==> config.mk <==
export PLATFORM = asap7
export DESIGN_NAME = lsu_stage_flat
export DESIGN_NICKNAME = d
export VERILOG_FILES = /design/src/rtl/lsu_stage_if.sv /design/src/rtl/lsu_stage.sv /design/src/flat_wrapper.sv
export SDC_FILE = /design/constraint.sdc
export NUM_CORES = 1
export LEC_CHECK = 0
export ABC_AREA = 1
export BUFFER_PORTS_ARGS = -buffer_cell BUFx2_ASAP7_75t_R
export CORE_ASPECT_RATIO = 1.4
export CORE_MARGIN = 2.5
export CORE_UTILIZATION = 30
export CORNER = WC
export DETAILED_ROUTE_END_ITERATION = 8
export SKIP_CTS_REPAIR_TIMING = 1
export SLEW_MARGIN = 15
export SYNTH_ARGS = -nofsm -noshare
export SYNTH_HDL_FRONTEND = slang
export SYNTH_SLANG_ARGS = --single-unit
==> constraint.sdc <==
# times in ps, capacitances in fF
create_clock -name clk -period 850 [get_ports clk]
set_input_delay 42.5 -clock clk [delete_from_list [all_inputs] [get_ports clk]]
set_output_delay 42.5 -clock clk [all_outputs]
set_load 2 [all_outputs]
==> src/rtl/lsu_stage_if.sv <==
`default_nettype none
// ============================================================================
// Module   : lsu_stage_if
// Purpose  : Execute-in / data-memory / writeback-out bundle for lsu_stage.
// Revision : 1.0  initial release
// ============================================================================
interface lsu_stage_if #(
    parameter int XLEN   = 32,
    parameter int ADDR_W = 32
);
    localparam int NBYTES = XLEN / 8;

    logic              in_valid;
    logic              in_ready;
    logic [1:0]        mem_op;
    logic [1:0]        size;
    logic              is_unsigned;
    logic [XLEN-1:0]   alu_result;
    logic [XLEN-1:0]   reg_data;

    logic              dmem_req;
    logic              dmem_we;
    logic [ADDR_W-1:0] dmem_addr;
    logic [NBYTES-1:0] dmem_be;
    logic [XLEN-1:0]   dmem_wdata;
    logic              dmem_gnt;
    logic              dmem_rvalid;
    logic [XLEN-1:0]   dmem_rdata;

    logic              out_valid;
    logic              out_ready;
    logic [XLEN-1:0]   write_out;
    logic              fault_misaligned;

    // Environment side: execute, data memory and writeback together.
    modport master (
        output in_valid, mem_op, size, is_unsigned, alu_result, reg_data,
        output dmem_gnt, dmem_rvalid, dmem_rdata, out_ready,
        input  in_ready, dmem_req, dmem_we, dmem_addr, dmem_be, dmem_wdata,
        input  out_valid, write_out, fault_misaligned
    );

    // Stage side.
    modport slave (
        input  in_valid, mem_op, size, is_unsigned, alu_result, reg_data,
        input  dmem_gnt, dmem_rvalid, dmem_rdata, out_ready,
        output in_ready, dmem_req, dmem_we, dmem_addr, dmem_be, dmem_wdata,
        output out_valid, write_out, fault_misaligned
    );
endinterface
`default_nettype wire

==> src/rtl/lsu_stage.sv <==
`default_nettype none
// ============================================================================
// Module   : lsu_stage
// Purpose  : Handshaked load/store stage between execute and writeback with
//            byte enables, lane extraction and misalignment detection.
// Revision : 1.0  initial release
// ============================================================================
module lsu_stage #(
    parameter int XLEN   = 32,
    parameter int ADDR_W = 32
) (
    input  wire logic  clk,
    input  wire logic  rst,
    lsu_stage_if.slave bus
);
    localparam int NBYTES = XLEN / 8;
    localparam int OFF_W  = $clog2(NBYTES);

    localparam logic [1:0] c_OP_LOAD  = 2'd1;
    localparam logic [1:0] c_OP_STORE = 2'd2;

    typedef enum logic [1:0] {
        S_IDLE = 2'd0,
        S_REQ  = 2'd1,
        S_WAIT = 2'd2,
        S_RESP = 2'd3
    } state_t;

    state_t            r_state;
    state_t            w_next;

    logic [1:0]        r_op;
    logic [1:0]        r_size;
    logic              r_unsigned;
    logic [XLEN-1:0]   r_addr;
    logic [XLEN-1:0]   r_wsrc;
    logic [XLEN-1:0]   r_result;
    logic              r_fault;

    logic              w_accept;
    logic              w_is_mem;
    logic              w_misaligned;
    logic              w_in_req;
    logic              w_is_store;
    logic [OFF_W-1:0]  w_off;
    logic [OFF_W+2:0]  w_shamt;
    logic [XLEN-1:0]   w_lane;
    logic [XLEN-1:0]   w_mask;
    logic              w_sign;
    logic [XLEN-1:0]   w_load;
    logic [XLEN-1:0]   w_wdata;
    logic [NBYTES-1:0] w_be;

    assign w_accept = bus.in_valid && (r_state == S_IDLE);
    assign w_is_mem = (bus.mem_op == c_OP_LOAD) || (bus.mem_op == c_OP_STORE);

    // Alignment is judged on the incoming operands so a faulting access never reaches REQ.
    always_comb begin
        w_misaligned = 1'b0;
        case (bus.size)
            2'd0:    w_misaligned = 1'b0;
            2'd1:    w_misaligned = bus.alu_result[0];
            2'd2:    w_misaligned = |bus.alu_result[1:0];
            default: w_misaligned = (XLEN == 32) || (|bus.alu_result[2:0]);
        endcase
    end

    assign w_off   = r_addr[OFF_W-1:0];
    assign w_shamt = {w_off, 3'b000};
    assign w_lane  = bus.dmem_rdata >> w_shamt;

    // One mask per access size serves both store-lane packing and load extension.
    always_comb begin
        w_mask = '1;
        w_sign = w_lane[XLEN-1];
        w_be   = '1;
        case (r_size)
            2'd0: begin
                w_mask = XLEN'(8'hFF);
                w_sign = w_lane[7];
                w_be   = NBYTES'(1'b1) << w_off;
            end
            2'd1: begin
                w_mask = XLEN'(16'hFFFF);
                w_sign = w_lane[15];
                w_be   = NBYTES'(2'b11) << w_off;
            end
            2'd2: begin
                w_mask = XLEN'(32'hFFFF_FFFF);
                w_sign = w_lane[31];
                w_be   = NBYTES'(4'hF) << w_off;
            end
            default: begin
                w_mask = '1;
                w_sign = w_lane[XLEN-1];
                w_be   = '1;
            end
        endcase
    end

    assign w_load  = (w_lane & w_mask) | ({XLEN{w_sign & ~r_unsigned}} & ~w_mask);
    assign w_wdata = (r_wsrc & w_mask) << w_shamt;

    always_comb begin
        w_next = r_state;
        unique case (r_state)
            S_IDLE: if (bus.in_valid)
                        w_next = (!w_is_mem || w_misaligned) ? S_RESP : S_REQ;
            S_REQ:  if (bus.dmem_gnt)
                        w_next = (r_op == c_OP_STORE) ? S_RESP : S_WAIT;
            S_WAIT: if (bus.dmem_rvalid)
                        w_next = S_RESP;
            S_RESP: if (bus.out_ready)
                        w_next = S_IDLE;
            default: w_next = S_IDLE;
        endcase
    end

    always_ff @(posedge clk or posedge rst) begin
        if (rst) begin
            r_state <= S_IDLE;
        end else begin
            r_state <= w_next;
        end
    end

    always_ff @(posedge clk or posedge rst) begin
        if (rst) begin
            r_op       <= 2'd0;
            r_size     <= 2'd0;
            r_unsigned <= 1'b0;
            r_addr     <= '0;
            r_wsrc     <= '0;
            r_result   <= '0;
            r_fault    <= 1'b0;
        end else if (w_accept) begin
            r_op       <= bus.mem_op;
            r_size     <= bus.size;
            r_unsigned <= bus.is_unsigned;
            r_addr     <= bus.alu_result;
            r_wsrc     <= bus.reg_data;
            r_fault    <= w_is_mem && w_misaligned;
            r_result   <= w_is_mem ? '0 : bus.alu_result;
        end else if ((r_state == S_WAIT) && bus.dmem_rvalid) begin
            r_result   <= w_load;
        end
    end

    assign w_in_req   = (r_state == S_REQ);
    assign w_is_store = (r_op == c_OP_STORE);

    assign bus.in_ready         = (r_state == S_IDLE) && !rst;
    assign bus.dmem_req         = w_in_req;
    assign bus.dmem_we          = w_in_req && w_is_store;
    assign bus.dmem_addr        = w_in_req ? ADDR_W'(r_addr & ~XLEN'(NBYTES - 1)) : '0;
    assign bus.dmem_be          = w_in_req ? (w_is_store ? w_be : '1) : '0;
    assign bus.dmem_wdata       = (w_in_req && w_is_store) ? w_wdata : '0;
    assign bus.out_valid        = (r_state == S_RESP);
    assign bus.write_out        = (r_state == S_RESP) ? r_result : '0;
    assign bus.fault_misaligned = (r_state == S_RESP) && r_fault;
endmodule
`default_nettype wire

==> src/flat_wrapper.sv <==
// flat-port wrapper written by rule: the top's interface ports become plain ports
module lsu_stage_flat 
#(
    parameter int XLEN   = 32,
    parameter int ADDR_W = 32
)
  (clk, rst, bus_in_valid, bus_mem_op, bus_size, bus_is_unsigned, bus_alu_result, bus_reg_data, bus_dmem_gnt, bus_dmem_rvalid, bus_dmem_rdata, bus_out_ready, bus_in_ready, bus_dmem_req, bus_dmem_we, bus_dmem_addr, bus_dmem_be, bus_dmem_wdata, bus_out_valid, bus_write_out, bus_fault_misaligned);
  lsu_stage_if #(.XLEN(XLEN), .ADDR_W(ADDR_W)) bus_i ();
  input  wire logic clk;
  input  wire logic rst;
  input wire logic [$bits(bus_i.in_valid)-1:0] bus_in_valid;
  input wire logic [$bits(bus_i.mem_op)-1:0] bus_mem_op;
  input wire logic [$bits(bus_i.size)-1:0] bus_size;
  input wire logic [$bits(bus_i.is_unsigned)-1:0] bus_is_unsigned;
  input wire logic [$bits(bus_i.alu_result)-1:0] bus_alu_result;
  input wire logic [$bits(bus_i.reg_data)-1:0] bus_reg_data;
  input wire logic [$bits(bus_i.dmem_gnt)-1:0] bus_dmem_gnt;
  input wire logic [$bits(bus_i.dmem_rvalid)-1:0] bus_dmem_rvalid;
  input wire logic [$bits(bus_i.dmem_rdata)-1:0] bus_dmem_rdata;
  input wire logic [$bits(bus_i.out_ready)-1:0] bus_out_ready;
  output wire logic [$bits(bus_i.in_ready)-1:0] bus_in_ready;
  output wire logic [$bits(bus_i.dmem_req)-1:0] bus_dmem_req;
  output wire logic [$bits(bus_i.dmem_we)-1:0] bus_dmem_we;
  output wire logic [$bits(bus_i.dmem_addr)-1:0] bus_dmem_addr;
  output wire logic [$bits(bus_i.dmem_be)-1:0] bus_dmem_be;
  output wire logic [$bits(bus_i.dmem_wdata)-1:0] bus_dmem_wdata;
  output wire logic [$bits(bus_i.out_valid)-1:0] bus_out_valid;
  output wire logic [$bits(bus_i.write_out)-1:0] bus_write_out;
  output wire logic [$bits(bus_i.fault_misaligned)-1:0] bus_fault_misaligned;
  assign bus_i.in_valid = bus_in_valid;
  assign bus_i.mem_op = bus_mem_op;
  assign bus_i.size = bus_size;
  assign bus_i.is_unsigned = bus_is_unsigned;
  assign bus_i.alu_result = bus_alu_result;
  assign bus_i.reg_data = bus_reg_data;
  assign bus_i.dmem_gnt = bus_dmem_gnt;
  assign bus_i.dmem_rvalid = bus_dmem_rvalid;
  assign bus_i.dmem_rdata = bus_dmem_rdata;
  assign bus_i.out_ready = bus_out_ready;
  assign bus_in_ready = bus_i.in_ready;
  assign bus_dmem_req = bus_i.dmem_req;
  assign bus_dmem_we = bus_i.dmem_we;
  assign bus_dmem_addr = bus_i.dmem_addr;
  assign bus_dmem_be = bus_i.dmem_be;
  assign bus_dmem_wdata = bus_i.dmem_wdata;
  assign bus_out_valid = bus_i.out_valid;
  assign bus_write_out = bus_i.write_out;
  assign bus_fault_misaligned = bus_i.fault_misaligned;
  lsu_stage #(.XLEN(XLEN), .ADDR_W(ADDR_W)) u_core (.clk(clk), .rst(rst), .bus(bus_i));
endmodule
==> impl_summary.md, run 1 <==
Run status
The flow ran to the end, and the final reports show no timing, DRC or antenna violations.

Die
The starting utilization of the core area is 0.306. The total die area is around 570 sq um. The number of rows in the core area is 81. The floorplan step set the die height to 27.2 um. The I/O pin total is 212. In this run the horizontal extent of the chip is 20.9 um.

The standard cell core area is 345 sq um.

Timing
The slew at the pin closest to its max-slew limit is between 200 and 250 ps. The least setup slack across all paths after layout is roughly 180 ps. Headroom to the max-slew limit came out at 0.257. The clock period could shrink to between 600 and 700 ps.

The max-slew violation total from the final report is 0. The final count of hold timing violations is 0. Hold timing on the final database bottoms out at a slack of 6.64 ps. The clock tree skew after final layout is 5.08 ps. For this run, the top clock speed supported by timing is between 1 and 1.5 GHz. Setup violations remaining at the end of the flow were counted as 0. Summed over all failing endpoints, the final setup total negative slack is 0 ps.

The share of the cycle needed by the critical path after routing is 0.793. Setup repair after global routing left no endpoint under its margin.

Layout
The layout cell share with drive strength beyond 1 is 0.321. The post-route standard cell area excluding fillers is 131 sq um. The utilization after layout is 0.380. The final standard cell count with taps included and fillers excluded is ~1,400.

The layout has between 1,500 and 2,000 filler cells. Compared with the post-synthesis result, the final layout area differs by 24.2%. The layout net count is 1,292. The repair_antennas step left the layout with diodes totalling 0.

Worst setup path
The data arrival time of the critical path is 632 ps. The cell family contributing the most delay on the critical path is simple AND/OR/NAND/NOR gates. The slowest library cell on the worst path is DFFASRHQNx1_ASAP7_75t_R. The worst setup path is of the reg -> out kind. Traced cell by cell, the critical path runs through INVx4, NAND2x1, OR3x1, NAND2x1, OA21x2, BUFx2. By instance count, the cell type seen most on the critical path is NAND2x1_ASAP7_75t_R. The count of buffering cells on the critical path with inverters included is 2. The stage delay of the slowest cell on the critical path is approximately 180 ps. The worst path required time is 808 ps. The category of the worst setup path launch point is a flop. The worst setup path is captured at an output pin. Along the worst path, the maximum fanout reaches 40.

Clock network
The later pin in the worst-skew pair is clocked with a latency of 82 ps. The clock tree from TritonCTS is built. The depth of the CTS H-tree is 3.

The number of clock sinks is between 100 and 150. After clock tree synthesis, the clock-pin slew on the worst setup and hold paths is 31 ps. Counting the buffers created by CTS gives 9. The number of buffers on the longest clock path is 2. The cell sitting at the root of the clock tree is a BUFx8_ASAP7_75t_R.

Drt
The via count is 9,117. In the routed design, unresolved DRC markers number 0. The routed length per placed instance is 2.67 um. The remaining number of nets flagged by the antenna check after routing is 0. In this run, the number of DRC markers left after iteration 0 of detailed routing was 230. The number of vias per cell is between 6 and 7. The wire length after detailed routing is 3610 um. The total iterations of the first detailed-routing run is 4.

Place
The final weighted congestion of routability-driven global placement is about 0.56. The area of placed instances is 125 sq um. The worst slack at placement is 267 ps. The placed instance count is 1,295. The total of buffers placed on input and output ports is around 210. The placed wire-length estimate is 2800 um.

Global routing
The all-layer global routing usage is 0.0736. The maximum number of pins on one net before global-route repair is 79. The first global-routing pass estimated 5060 um of wire.

The via count of the first global-routing pass is roughly 8,100. The final global-route overflow total is 0.

Job
The tool flagged a number of max-cap violations equal to 0.

Logic synthesis
The mapped netlist covers ~110 sq um. Of the post-synthesis cell area, the dominant cell type holds 0.373. Ranked by total cell area, the synthesized netlist is headed by DFFASRHQNx1_ASAP7_75t_R (37%), AO21x1_ASAP7_75t_R (11%), AND3x1_ASAP7_75t_R (9.3%).

In the post-synthesis netlist, the cell with the most instances is AO21x1_ASAP7_75t_R. Synthesis produced a netlist whose cell count is 881. The share of the Yosys chip area taken by registers is 0.373.

Of all flip-flops after synthesis, the portion carrying an async set or reset was 1.00. The count of yosys warnings during synthesis is 1. The most used flip-flop cell after synthesis is DFFASRHQNx1_ASAP7_75t_R. The number of unique standard cell types used by synthesis is 31. The average instance area after synthesis is 0.120 sq um.

The cell taking the most area after synthesis is DFFASRHQNx1_ASAP7_75t_R. Synthesis inferred about 100 register bits. Ranked by instance count, the synthesized netlist is headed by AO21x1_ASAP7_75t_R (133), INVx1_ASAP7_75t_R (122), AND3x1_ASAP7_75t_R (112).

Power
The power per cell area is ~6300 nW/um^2. In this run the static leakage power is 1370 nW. IR analysis of the VDD net gives a maximum drop of 1740 uV. The final total power is approximately 0.83 mW.

Worst hold path
The classification of the worst-slack hold path is in -> async.
-- sequential cells by signal, summed over array words and instances, names as in the netlist --
name	count
u_core.r_wsrc	32
u_core.r_addr	32
u_core.r_unsigned	1
u_core.r_op	2
u_core.r_state	2
u_core.r_fault	1
u_core.r_result	32
u_core.r_size	2
-- logic make-up (layout without fill, tap and decap cells) --
logic type / count (synthesis) / in the layout / share of synthesized area
compound gates: 268 / 268 / 0.257
flops: 104 / 104 / 0.373
other cells: 2 / 106 / 0.000828
simple gates: 306 / 306 / 0.255
buf+inv: 201 / 406 / 0.114
-- worst paths after layout --
check | from | endpoint | slack [ps] | cells past startpoint
worst max-delay path | u_core.r_addr[0] | bus_dmem_wdata[17] | 176 | 6
worst max register to register | u_core.r_addr[0] | u_core.r_result[24] | 259 | 7
min in group clk | bus_alu_result[29] | u_core.r_addr[29] | 8 | 3
worst min register to register | u_core.r_result[0] | u_core.r_result[0] | 83 | 1
max in group asynchronous | rst | u_core.r_result[0] | 624 | 6
worst min-delay path | rst | u_core.r_wsrc[25] | 7 | 3
-- routing by layer --
metal / share of wire / GRT usage / wire (um) / up-vias
M4: 0.14 / 0.0457 / 503 / 116
M1: - / - / - / 3365
M5: 0.054 / 0.0310 / 194 / 2
M2: 0.32 / 0.139 / 1150 / 5033
M6: 0.00083 / 0 / 3 / 0
M7: 0 / 0 / 0 / -
M3: 0.49 / 0.147 / 1760 / 601
-- layout make-up --
| cell class | count | area, sq um | share of cell area |
|---|---|---|---|
| multi-input combinational | 574 | 54.1 | 0.412 |
| sequential | 104 | 39.4 | 0.300 |
| timing repair buffer | 260 | 19.6 | 0.149 |
| inverter | 130 | 6.01 | 0.0458 |
| tap | 162 | 4.72 | 0.0360 |
| tie | 106 | 4.64 | 0.0353 |
| clock buffer | 11 | 1.92 | 0.0147 |
| clock inverter | 5 | 0.787 | 0.00600 |
-- report_power, final --
group          switching (mW)  internal [mW]
Clock                  0.0443         0.0380
Combinational           0.285          0.219
Sequential             0.0434          0.198
-- worst min-delay path, stage by stage --
cell and delay [ps]:
BUFx2_ASAP7_75t_R 23, BUFx2_ASAP7_75t_R 30, INVx4_ASAP7_75t_R 42
-- layout by cell type, fill, tap and decap left out, types with 2 or more instances in the layout --
master | synthesis | layout
AOI22x1_ASAP7_75t_R | 8 | 8
OA21x2_ASAP7_75t_R | 39 | 39
OAI21x1_ASAP7_75t_R | 44 | 44
OR3x1_ASAP7_75t_R | 23 | 23
INVx1_ASAP7_75t_R | 122 | 120
TIELOx1_ASAP7_75t_R | 1 | 2
BUFx16f_ASAP7_75t_R | 0 | 2
NAND2x1_ASAP7_75t_R | 45 | 45
AO21x1_ASAP7_75t_R | 133 | 133
OA22x2_ASAP7_75t_R | 3 | 3
BUFx2_ASAP7_75t_R | 53 | 255
NOR2x1_ASAP7_75t_R | 71 | 71
INVx5_ASAP7_75t_R | 0 | 3
BUFx8_ASAP7_75t_R | 1 | 11
INVx2_ASAP7_75t_R | 2 | 3
AOI21x1_ASAP7_75t_R | 39 | 39
DFFASRHQNx1_ASAP7_75t_R | 104 | 104
TIEHIx1_ASAP7_75t_R | 1 | 104
INVx3_ASAP7_75t_R | 4 | 3
AND3x1_ASAP7_75t_R | 112 | 112
AND2x2_ASAP7_75t_R | 50 | 50
INVx4_ASAP7_75t_R | 2 | 4
Note: power is estimated with default switching activity, not from simulation.
==> run 2: changes to the inputs <==
--- a/config.mk
+++ b/config.mk
@@ -5,7 +5,7 @@
 export SDC_FILE = /design/constraint.sdc
 export NUM_CORES = 1
 export LEC_CHECK = 0
-export ABC_AREA = 1
+export ABC_AREA = 0
 export BUFFER_PORTS_ARGS = -buffer_cell BUFx2_ASAP7_75t_R
 export CORE_ASPECT_RATIO = 1.4
 export CORE_MARGIN = 2.5
==> constraint.sdc (replaced) <==
# times in ps, capacitances in fF
create_clock -name clk -period 580 [get_ports clk]
set_input_delay 29 -clock clk [delete_from_list [all_inputs] [get_ports clk]]
set_output_delay 29 -clock clk [all_outputs]
set_load 2 [all_outputs]
==> run 2 against run 1 <==
Final area up 1.4%. Synthesized cell count down 13%. Register-to-register slack worse by 180 ps. Routed wire length down 6.2%. Clock power up 34%. Global-route usage down 0.47 points. Synthesized area down 0.25%. Die area down 0.19%. Critical path type unchanged.
==> impl_summary.md, run 2 <==
Timing
Counting I/O delays and the setup requirement, the final critical path takes 556 ps. In the finished design, the share of the clock period the worst path needs comes to 0.959. The total negative slack for setup checks was 0 ps (unchanged). The final count of hold timing violations was 0 (unchanged). The slew at the pin closest to its max-slew limit is 239 ps (was 238 ps).

The maximum operating frequency is 1.80 GHz. The clock tree skew after final layout came to 4.45 ps (was 5.08 ps). RSZ-0062 raised after global routing: no (unchanged). The relative slew slack is 0.254 (was 0.257). The max-slew violation total from the final report is 0 (unchanged). The total setup violations reported at the end of the flow is 0 (unchanged).

Clock network
The depth of the CTS H-tree is 3 (unchanged). The clock tree from TritonCTS is built (unchanged). The clock latency reported for the late side of the worst-skew pair is 82 ps (about the same). The cell at the root of the clock tree is BUFx8_ASAP7_75t_R (unchanged). The number of clock sinks is 104 (unchanged). The number of buffers on the longest clock path came to 2 (unchanged). The number of buffers added by the clock tree synthesis step is 9 (unchanged). The clock transition at the registers of the reported paths is 29 ps (was 31 ps).

Logic synthesis
Leading cell types by total area after synthesis: DFFASRHQNx1_ASAP7_75t_R (37%), NAND2x1_ASAP7_75t_R (10%), OA21x2_ASAP7_75t_R (8.4%) (was DFFASRHQNx1_ASAP7_75t_R (37%), AO21x1_ASAP7_75t_R (11%), AND3x1_ASAP7_75t_R (9.3%)). The count of yosys warnings during synthesis is 1 (unchanged). The sequential-to-total area share from yosys stat came to 0.374 (was 0.373). The share of async-settable or async-resettable flops after synthesis is 1.00 (unchanged). The number of synthesized register bits is 104 (unchanged). Commonest cells in the netlist: NAND2x1_ASAP7_75t_R (123), DFFASRHQNx1_ASAP7_75t_R (104), OA21x2_ASAP7_75t_R (87) (was AO21x1_ASAP7_75t_R (133), INVx1_ASAP7_75t_R (122), AND3x1_ASAP7_75t_R (112)). The most common cell in the netlist is NAND2x1_ASAP7_75t_R (was AO21x1_ASAP7_75t_R). The flip-flop cell with the highest count after synthesis was DFFASRHQNx1_ASAP7_75t_R (unchanged). The count of mapped cells out of synthesis was 770 (was 881).

The area share of the leading cell type in the synthesized netlist is 0.374 (was 0.373). The post-synth design cell area is 105 sq um (was 106 sq um). The average instance area after synthesis is 0.137 sq um (was 0.120 sq um).

The cell taking the most area after synthesis is DFFASRHQNx1_ASAP7_75t_R (unchanged). The number of unique standard cell types used by synthesis is 40 (was 31).

Worst hold path
The classification of the worst-slack hold path is in -> reg (was in -> async). The source of the worst hold timing path is bus_reg_data[28]. The worst hold path cell count is 3. The path with the worst hold slack has its endpoint at u_core.r_wsrc[28].

Drt
The residual DRC count is 0 (unchanged). The remaining number of nets flagged by the antenna check after routing is 0 (unchanged). The via count is 8,548 (was 9,117).

The total iterations of the first detailed-routing run came to 4 (unchanged). The routed length per placed instance is 2.63 um (was 2.67 um). The number of design-rule violations left by the first detailed-router iteration is 226 (was 230). The number of vias per cell came to 6.63 (was 6.74).

The wire length after detailed routing is 3390 um (was 3610 um).

Power
The power per cell area came to 8920 nW/um^2 (was 6310 nW/um^2). The internal power was 0.695 mW (was 0.454 mW). The highest ir drop seen on vdd came to 2890 uV (was 1740 uV). The static leakage power is 1380 nW (was 1370 nW).

The combinational share of power was 0.585 (was 0.609). The final total power is 1.19 mW (was 0.828 mW). The switching power is 0.491 mW (was 0.372 mW). The part of the power in registers is 0.322 (was 0.292). The clock power share was 0.093 (was 0.099). The switching share of power is 0.413 (was 0.450).

Die
The standard cell core area was 345 sq um (unchanged). The total die area is 566 sq um (was 567 sq um). The y dimension of the die was 27.2 um (about the same). The I/O pin total was 212 (unchanged). The number of rows in the core area is 81 (unchanged). The starting utilization of the core area was 0.306 (about the same). The die extent in x is 20.8 um (was 20.9 um).

Global routing
The all-layer global routing usage is 0.0690 (was 0.0736). The final global-route overflow total was 0 (unchanged). The via count of the first global-routing pass is 7,404 (was 8,083).

The first-pass GRT wire length was 4700 um (was 5060 um). The maximum number of pins on one net before global-route repair is 68 (was 79).

Layout
Top library cells by usage in the layout, fill and taps aside: BUFx2_ASAP7_75t_R (315), NAND2x1_ASAP7_75t_R (123), DFFASRHQNx1_ASAP7_75t_R (104), TIEHIx1_ASAP7_75t_R (104), OA21x2_ASAP7_75t_R (87) (was BUFx2_ASAP7_75t_R (255), AO21x1_ASAP7_75t_R (133), INVx1_ASAP7_75t_R (120), AND3x1_ASAP7_75t_R (112)). The layout cell share with drive strength beyond 1 came to 0.485 (was 0.321). The layout net count is 1,231 (was 1,292).

The most common cell after layout, fill and taps aside is BUFx2_ASAP7_75t_R (unchanged). The number of antenna repair diodes was 0 (unchanged). Leading registers by flop count: u_core.r_addr x32, u_core.r_result x32, u_core.r_wsrc x32 (unchanged). The layout-stage area growth over the synthesis result is 26.3% (was 24.2%).

Worst setup path
The startpoint of the most critical register-to-register path is u_core.r_state[1] (was u_core.r_addr[0]). The worst path required time is 551 ps (was 808 ps). The length in cells of the worst reg-to-reg path is 4 (was 7). The worst reg2reg path endpoint is u_core.r_wsrc[3] (was u_core.r_result[24]).

The category of the worst setup path launch point is a flop (unchanged). The maximum fanout along the worst path is 32 (was 40). The element type at the critical path end is an output pin (unchanged). The slack of the worst reg-to-reg path came to 82 ps (was 259 ps).

The worst setup path startpoint is u_core.r_addr[0] (unchanged). The data arrival time of the critical path is 527 ps (was 632 ps). The classification of the worst setup path is reg -> out (unchanged).

Place
The final weighted congestion of routability-driven global placement is 0.553 (was 0.556). The placed wire-length estimate was 2640 um (was 2800 um). The total of buffers placed on input and output ports is 209 (unchanged).

Run status
Run status: completed (unchanged).

Job
The reported max-cap violation count was 0 (unchanged).
==> run 2: cell types whose count changed after synthesis, sizes merged, moves of 14 or more <==
cell	before	now
AOI21	39	2
OAI21	44	8
AND2	51	65
NAND2	46	126
INV	130	15
AO221	0	16
AND3	113	15
AO32	1	16
AO21	133	50
OA21	39	87
OA211	0	19
==> run 2: worst max path at each step <==
stage | to | slack, ps | depth (start not counted)
after detailed placement | u_core.r_result[30] | 81 | 5
after global placement | u_core.r_result[24] | 85 | 5
after global routing | bus_dmem_wdata[17] | 6 | 5
final | bus_dmem_wdata[17] | 24 | 5
after floorplan | u_core.r_result[16] | 144 | 9
after CTS | bus_dmem_wdata[26] | 8 | 6
==> run 2: power groups by stage <==
stage / clock (mW) / sequential (mW) / combinational, mW
2_1_floorplan: 0 / 0.364 / 0.639
3_3_place_gp: 0 / 0.385 / 0.691
3_5_place_dp: 0 / 0.386 / 0.691
4_1_cts: 0.113 / 0.383 / 0.694
5_1_grt: 0.118 / 0.389 / 0.735
6_report: 0.110 / 0.382 / 0.695
==> run 2: final cells by class <==
type	instances	area [sq um]
Clock inverter	2	0.175
Fill cell	1798	212
Inverter	15	0.933
Sequential cell	104	39.4
Multi-Input combinational cell	565	57.2
Tap cell	162	4.72
Timing Repair Buffer	323	24.0
Clock buffer	13	2.00
Tie cell	106	4.64
==> run 2: routing by layer <==
layer / track usage / vias up / wire (um)
M1: - / 3244 / -
M2: 0.123 / 4706 / 1090
M3: 0.135 / 490 / 1630
M4: 0.0440 / 108 / 422
M5: 0.0389 / 0 / 239
M6: 0 / 0 / 0
M7: 0 / - / 0
==> run 2: stage by stage <==
step	utilization	instances	hold WS [ps]	instance area (sq um)	setup WS, ps
after floorplan	-	874	43.8	110	144
after global placement	0.360	1181	56.0	124	85.1
after detailed placement	0.360	1181	56.0	124	81.1
after CTS	0.366	1196	-42.6	126	8.37
after global routing	0.386	1290	0.200	133	6.12
final	0.386	1290	5.09	133	23.5
==> run 2: logic make-up after synthesis <==
kind of cell           after synthesis  share of synthesized area
buffers and inverters               99                     0.0827
AND/OR/NAND/NOR                    331                      0.280
flip-flops                         104                      0.374
other                                2                   0.000830
AO/OA/AOI/OAI                      233                      0.261
XOR/XNOR                             1                    0.00152
==> run 2: worst max-delay path, stage by stage (launching register included) <==
cell and delay, ps:
DFFASRHQNx1_ASAP7_75t_R 146, BUFx5_ASAP7_75t_R 91, NAND2x1_ASAP7_75t_R 75, OA222x2_ASAP7_75t_R 71, NOR2x1_ASAP7_75t_R 17, BUFx2_ASAP7_75t_R 37
